--- config.mk ---
export PLATFORM = ihp-sg13g2
export DESIGN_NAME = combinational_logic
export DESIGN_NICKNAME = d
export VERILOG_FILES = /design/src/rtl/combinational_logic_pkg.sv /design/src/rtl/combinational_logic.sv
export SDC_FILE = /design/constraint.sdc
export NUM_CORES = 1
export LEC_CHECK = 0
export BUFFER_PORTS_ARGS = -buffer_cell sg13g2_buf_2
export CAP_MARGIN = 30
export CELL_PAD_IN_SITES_DETAIL_PLACEMENT = 1
export CELL_PAD_IN_SITES_GLOBAL_PLACEMENT = 2
export CORE_AREA = 20 20 83 86
export CTS_CLUSTER_DIAMETER = 50
export DETAILED_ROUTE_END_ITERATION = 16
export DIE_AREA = 0 0 103 106
export PLACE_DENSITY = 0.71
export SYNTH_ARGS = -nofsm -noshare
export SYNTH_HDL_FRONTEND = slang
export SYNTH_SLANG_ARGS = --single-unit
--- constraint.sdc ---
create_clock -name clk -period 2.1 [get_ports clk]
set_clock_uncertainty 0.05 [all_clocks]
set_input_delay 0.21 -clock clk [delete_from_list [all_inputs] [get_ports clk]]
set_output_delay 0.21 -clock clk [all_outputs]
set_load 0.02 [all_outputs]
--- src/rtl/combinational_logic_pkg.sv ---
// Shared constants and types for the configurable 3-input Boolean function unit.
package combinational_logic_pkg;

   localparam int unsigned TT_W  = 8;
   localparam int unsigned IDX_W = 3;

   typedef logic [TT_W-1:0]  tt_t;
   typedef logic [IDX_W-1:0] idx_t;

   // F = sum of minterms 1,2,4,6
   localparam tt_t TT_DEFAULT = 8'b0101_0110;

   function automatic logic tt_lookup(input tt_t table_i, input idx_t idx_i);
      return table_i[idx_i];
   endfunction

endpackage

--- src/rtl/combinational_logic.sv ---
// Reprogrammable 3-input lookup: F = tt[{A,B,C}], with a registered copy F_q.
module combinational_logic
   import combinational_logic_pkg::*;
#(
   parameter tt_t DEFAULT_TT = TT_DEFAULT
) (
   input  logic             clk,
   input  logic             rst,
   input  logic             A,
   input  logic             B,
   input  logic             C,
   input  logic             tt_we,
   input  logic [TT_W-1:0]  tt_wdata,
   output logic             F,
   output logic             F_q,
   output logic [IDX_W-1:0] minterm,
   output logic [TT_W-1:0]  tt
);

   tt_t  r_tt;
   logic r_f_q;
   idx_t w_minterm;
   logic w_f;

   // Output is held low during reset even though the table is still live.
   always_comb begin
      w_minterm = {A, B, C};
      w_f       = 1'b0;
      if (!rst) begin
         w_f = tt_lookup(r_tt, w_minterm);
      end
   end

   always_ff @(posedge clk) begin
      if (rst) begin
         r_tt  <= DEFAULT_TT;
         r_f_q <= 1'b0;
      end else begin
         if (tt_we) begin
            r_tt <= tt_wdata;
         end
         r_f_q <= w_f;
      end
   end

   assign F       = w_f;
   assign F_q     = r_f_q;
   assign minterm = w_minterm;
   assign tt      = r_tt;

endmodule

==> impl_summary.txt, run 1 <==
----------------------------------------------------
[Outcome]
  Run status ... completed

[Logic synthesis]
  Number of distinct standard cells referenced by the synthesized netlist ... 15
  Post-Syn Instances ... 44
  Synth top area share ... 53.2%
  Dominant cell type by area after synthesis ... sg13g2_dfrbpq_1
  Leading cell types by total area after synthesis ... sg13g2_dfrbpq_1, sg13g2_mux2_1, sg13g2_mux2_2
  Number of warnings reported in the yosys synthesis log ... 1
  FF+latch count, synth ... 9
  Primary flip-flop cell chosen by synthesis mapping ... sg13g2_dfrbpq_1
  Post-synthesis average cell area ... 18.8 um^2
  Most instantiated library cell after synthesis ... sg13g2_dfrbpq_1
  Portion of the post-synthesis area used by sequential elements ... 53.2%
  Synthesized area ... 829 um^2

[Timing]
  Final setup viols ... 0
  Final period demand of the worst path ... about 1.1 ns
  Tightest Pin Transition ... about 0.16 ns
  Final count of hold timing violations ... 0
  Max transition margin ... a little over 90%
  Count of pins over their slew limit ... 0
  Maximum achievable frequency ... 0.878 GHz
  Number of max-fanout violations in the final report ... 0
  Setup repair after global routing missed its margin ... no
  Setup total negative slack ... 0 ns
  Final worst path period share ... 54.2%

[Power and ir drop]
  Pwr Density ... 317 mW/mm^2
  Leakage power summed over all cells ... 161 nW
  Maximum vdd ir drop ... 2410 uV

[Detailed routing]
  Mean routed wirelength per cell ... about 24 um
  DR WL Metal3 ... 977 um
  Via Count ... between 300 and 400
  Mean number of vias per cell ... 4.73
  Number of DRC markers in iteration 0 ... 12
  Metal4 layer wire length in the routed design ... 0 um
  Post-route antenna net violation count ... 0
  Routed wire length ... 1920 um
  Post-route DRC violation count ... 0
  First-pass iteration count of the detailed router ... 2
  Wire length on Metal2 ... between 900 and 1000 um

[Global routing]
  Number of global-route vias before repair ... 482
  Number of antenna violations at the first check in global routing ... 0
  Global routing usage summed across all routing layers ... 2.56%
  First-pass GRT wire length ... about 3000 um
  Largest net degree at the start of global routing ... 9
  Aggregate global routing overflow ... 0

[Floorplanning]
  Initial standard-cell utilization of the core ... 22.0%
  Die area ... roughly 0.011 mm^2
  FP Rows ... 16
  Number of tap cells added at floorplan ... 0
  Width of the die ... 103 um
  Count of boundary I/O pins ... 27
  Height of the die ... 106 um
  Core Footprint ... 0.00377 mm^2

[Final layout]
  Post-synthesis to final-layout area growth ... 36.5%
  Post-layout util ... ~30%
  Number of antenna repair diodes ... 0
  Layout filler cell count ... 290
  Share of layout cells above drive strength 1 ... between 30 and 40%
  Final nets ... 94

[Clock tree]
  CTS Root Cell ... sg13g2_buf_2
  Number of gates resized after cts ... 0
  Buffers from clock root to sink, at most ... 2
  Number of levels the H-tree was split into ... 1
  Post-CTS setup buffer count ... 0
  Hold-fix buffers, CTS ... 0
  Worst-skew pair later-pin latency ... 0.15 ns
  Total CTS buffers ... 3
  Worst-path clk slew ... ~0.060 ns
  Number of clock sinks seen by CTS ... 9
  Clock tree from TritonCTS ... done

[Worst setup path]
  Worst setup startpoint ... tt[5]
  Critical R2R Launch ... tt[5]
  Maximum fanout count along the critical path ... 3
  Endpoint type of the worst setup path ... primary output
  Critical path start-end classification ... register to primary output
  Worst Setup Start Kind ... register
  R2R cell count ... 3
  CP required ... 1.84 ns
  Critical path data arrival time ... 0.88 ns

[Min path]
  Hold depth ... 2
  Hold wc startpoint ... rst
  Type of the tightest min-delay check ... input pin to register

[Place]
  Port bufs ... 26
  Routability congestion estimate from global placement ... 0.503

[Flow run]
  Max-cap viol count ... 0

----------------------------------------------------
## critical path: stages (launching register included)
cell and delay [ns]:
sg13g2_dfrbpq_1 0.22, sg13g2_mux4_1 0.18, sg13g2_nor2b_1 0.04, sg13g2_nor4_1 0.15, sg13g2_buf_2 0.14
## cell type report
| type | count | area (um^2) | area share, % |
|---|---|---|---|
| tie | 9 | 65.3 | 5.77 |
| clock inverter | 1 | 5.44 | 0.481 |
| multi-input combinational | 28 | 337 | 29.8 |
| clock buffer | 3 | 27.2 | 2.40 |
| inverter | 1 | 5.44 | 0.481 |
| sequential | 9 | 441 | 38.9 |
| timing repair buffer | 28 | 250 | 22.1 |
## registers in the layout, indices dropped and copies added (netlist names)
signal  count
F_q         1
tt          8
## logic make-up (layout without fill, tap and decap cells)
group,after synthesis,in the layout,share of synthesized area [%]
AND/OR/NAND/NOR,17,17,18.2
AO/OA/AOI/OAI,4,4,4.38
multiplexers,7,7,18.2
other,1,9,0.875
flip-flops,9,9,53.2
buffers and inverters,6,33,5.25
## worst paths after layout
| path | to | slack (ns) |
|---|---|---|
| setup reg to reg | F_q | 1.34 |
| hold / removal | tt[0] | 0.17 |
| setup / recovery | F | 0.96 |
| hold reg to reg | tt[0] | 0.28 |
## per-stage QoR
| stage | instance area (um^2) | instances | total power, mW | hold slack [ns] | setup WS (ns) |
|---|---|---|---|---|---|
| 2_1_floorplan | 887 | 52 | 0.273 | 0.266 | 1.05 |
| 3_5_place_dp | 1100 | 75 | 0.297 | 0.269 | 1.01 |
| 4_1_cts | 1130 | 79 | 0.363 | 0.169 | 0.940 |
| 5_1_grt | 1130 | 79 | 0.373 | 0.166 | 0.897 |
| 6_report | 1130 | 79 | 0.359 | 0.166 | 0.961 |
| 3_3_place_gp | 1100 | 75 | 0.296 | 0.264 | 1.02 |
## power by group
part           total, mW  internal [mW]  switching [mW]
clock             0.0667         0.0298          0.0368
sequential         0.239          0.235         0.00429
combinational     0.0535         0.0279          0.0255
total              0.359          0.292          0.0666
## routing by layer
| layer | share of wire (%) | vias up | global-route usage, % |
|---|---|---|---|
| Metal2 | 49 | 158 | 6.07 |
| Metal1 | - | 216 | - |
| Metal5 | 0 | - | 0 |
| Metal3 | 51 | 0 | 4.41 |
| Metal4 | 0 | 0 | 0 |
## placed cells by master, fill, tap and decap left out
cell and n:
sg13g2_buf_2 29, sg13g2_dfrbpq_1 9, sg13g2_tiehi 9, sg13g2_mux2_1 4
sg13g2_or2_1 4, sg13g2_nand2_1 4, sg13g2_nand2b_1 4, sg13g2_a21oi_1 4
sg13g2_mux2_2 2, sg13g2_nor3_1 2, sg13g2_inv_1 2, sg13g2_nor4_1 2
sg13g2_buf_1 2, sg13g2_mux4_1 1, sg13g2_nor2b_1 1
Power figures use the tool's default switching activity.
==> run 2, diff against run 1 <==
--- a/config.mk
+++ b/config.mk
@@ -13,7 +13,7 @@
 export CTS_CLUSTER_DIAMETER = 50
 export DETAILED_ROUTE_END_ITERATION = 16
 export DIE_AREA = 0 0 103 106
-export PLACE_DENSITY = 0.71
+export PLACE_DENSITY = 0.73
 export SYNTH_ARGS = -nofsm -noshare
 export SYNTH_HDL_FRONTEND = slang
 export SYNTH_SLANG_ARGS = --single-unit
==> constraint.sdc (replaced) <==
create_clock -name clk -period 1 [get_ports clk]
set_clock_uncertainty 0.05 [all_clocks]
set_input_delay 0.1 -clock clk [delete_from_list [all_inputs] [get_ports clk]]
set_output_delay 0.1 -clock clk [all_outputs]
set_load 0.02 [all_outputs]
==> run 2 against run 1 <==
Effect of this change:
- die area unchanged
- non-clock buffer count increased by 5
- largest power group unchanged
- sequential power increased by 110%
==> impl_summary.txt, run 2 (synthesis results as in run 1) <==
----------------------------------------------------
[Timing]
  Final count of hold timing violations ... 0
  Final setup viols ... 0
  Tightest Pin Transition ... 0.129 ns
  Count of pins over their slew limit ... 0
  Setup total negative slack ... 0 ns
  Maximum achievable frequency ... just over 1 GHz
  Final worst path period share ... 96.5%
  Final period demand of the worst path ... 0.965 ns
  Setup repair after global routing missed its margin ... yes
  Final worst-path setup slack ... roughly 0.035 ns
  Max transition margin ... 94.8%
  Number of max-fanout violations in the final report ... 0

[Floorplanning]
  Initial standard-cell utilization of the core ... 22.0%
  Height of the die ... 106 um
  FP Rows ... 16
  Die area ... between 0.01 and 0.015 mm^2
  Count of boundary I/O pins ... 27
  Width of the die ... 103 um
  Core Footprint ... 0.00377 mm^2
  Number of tap cells added at floorplan ... 0

[Worst setup path]
  Maximum fanout count along the critical path ... 2
  Worst Setup Start Kind ... register
  CP required ... between 0.8 and 0.9 ns
  Critical path data arrival time ... 0.81 ns
  Critical path start-end classification ... register to primary output
  Endpoint type of the worst setup path ... primary output

[Clock tree]
  Total CTS buffers ... 3
  Hold-fix buffers, CTS ... 0
  Worst-path clk slew ... 0.05 ns
  CTS Root Cell ... sg13g2_buf_2
  Clock tree from TritonCTS ... done
  Number of levels the H-tree was split into ... 1
  Worst-skew pair later-pin latency ... around 0.16 ns
  Number of clock sinks seen by CTS ... 9
  Buffers from clock root to sink, at most ... 2

[Detailed routing]
  Wire length on Metal2 ... 1040 um
  Post-route antenna net violation count ... 0
  DR WL Metal3 ... 1020 um
  Post-route DRC violation count ... 0
  Mean routed wirelength per cell ... 24.5 um
  Mean number of vias per cell ... 4.61
  First-pass iteration count of the detailed router ... 3
  Routed wire length ... around 2000 um
  Highest routed layer ... Metal3
  Number of DRC markers in iteration 0 ... 23
  Metal4 layer wire length in the routed design ... 0 um
  Via Count ... approximately 390

[Final layout]
  Share of layout cells above drive strength 1 ... 46.4%
  Final nets ... 99
  Post-synthesis to final-layout area growth ... 45.3%
  Number of antenna repair diodes ... 0
  Layout filler cell count ... a little under 300
  Register Area ... 448 um^2
  Multi-input gate area in the final layout ... approximately 370 um^2
  Number of flip-flops under the largest register name ... 8
  Most frequent standard cell in the layout excluding fill and tap cells ... sg13g2_buf_2
  Commonest non-fill, non-tap cells in the layout ... sg13g2_buf_2, sg13g2_tiehi, sg13g2_buf_1

[Place]
  Post-placement worst setup slack ... ~0.14 ns
  Routability congestion estimate from global placement ... about 0.52
  Port bufs ... 26

[Outcome]
  Run status ... completed

[Min path]
  Type of the tightest min-delay check ... input pin to register

[Flow run]
  Max-cap viol count ... 0

[Power and ir drop]
  Maximum vdd ir drop ... 1830 uV
  Leakage power summed over all cells ... 157 nW
  Design Power ... around 770 uW
  Pwr Density ... 638 mW/mm^2

[Global routing]
  Number of antenna violations at the first check in global routing ... 0
  Aggregate global routing overflow ... 0
  First-pass GRT wire length ... 3010 um
  Global routing usage summed across all routing layers ... 2.74%
  Number of global-route vias before repair ... 452
  Largest net degree at the start of global routing ... 9

----------------------------------------------------
## run 2: cell count changes in the layout (fill, tap and decap cells not counted), sizes merged
cell	previous run	this run
buf	31	36
## run 2: what timing repair did
action | 4_1_cts | 5_1_grt
setup buffers | 5 | 0
gates resized for setup | 4 | 4
pin swaps | 1 | 1
endpoints found under the setup margin | 1 | 1
## run 2: worst max-delay path, cell delays in order (launching register included)
cell and delay, ns:
sg13g2_dfrbpq_2 0.19, sg13g2_mux4_1 0.17, sg13g2_nor2b_2 0.04, sg13g2_nor4_2 0.13, sg13g2_buf_2 0.13
## run 2: layout make-up
cell class              instances  area share [%]
multi-input cells              28            30.4
inverters                       1           0.452
repair buffers                 33            23.8
flip-flops and latches          9            37.2
clock buffers                   3            2.26
tie cells                       9            5.42
clock inverters                 1           0.452
## run 2: through the flow
step,instance area (um^2),hold slack (ns),cells,util (%)
after floorplan,887,0.156,52,-
after global placement,1100,0.211,75,29.1
after detailed placement,1100,0.209,75,29.1
after CTS,1180,0.0344,84,31.2
after global routing,1200,0.0433,84,31.9
final,1200,0.0495,84,31.9
## run 2: power breakdown
part	total, mW	switching [mW]	internal (mW)
clock network	0.141	0.0781	0.0626
logic	0.125	0.0603	0.0643
registers	0.503	0.00688	0.496
## run 2: path summary, 6_finish.rpt
path | from | endpoint | slack (ns) | cells after the start
min reg2reg | tt[0] | tt[0] | 0.28 | 2
min | rst | tt[0] | 0.05 | 2
max | tt[5] | F | 0.04 | 4
max reg2reg | tt[5] | F_q | 0.22 | 4
## run 2: routing by layer
metal,vias to the layer above,GRT usage (%)
Metal2,161,6.67
Metal1,226,-
Metal5,-,0
Metal4,0,0
Metal3,0,4.58
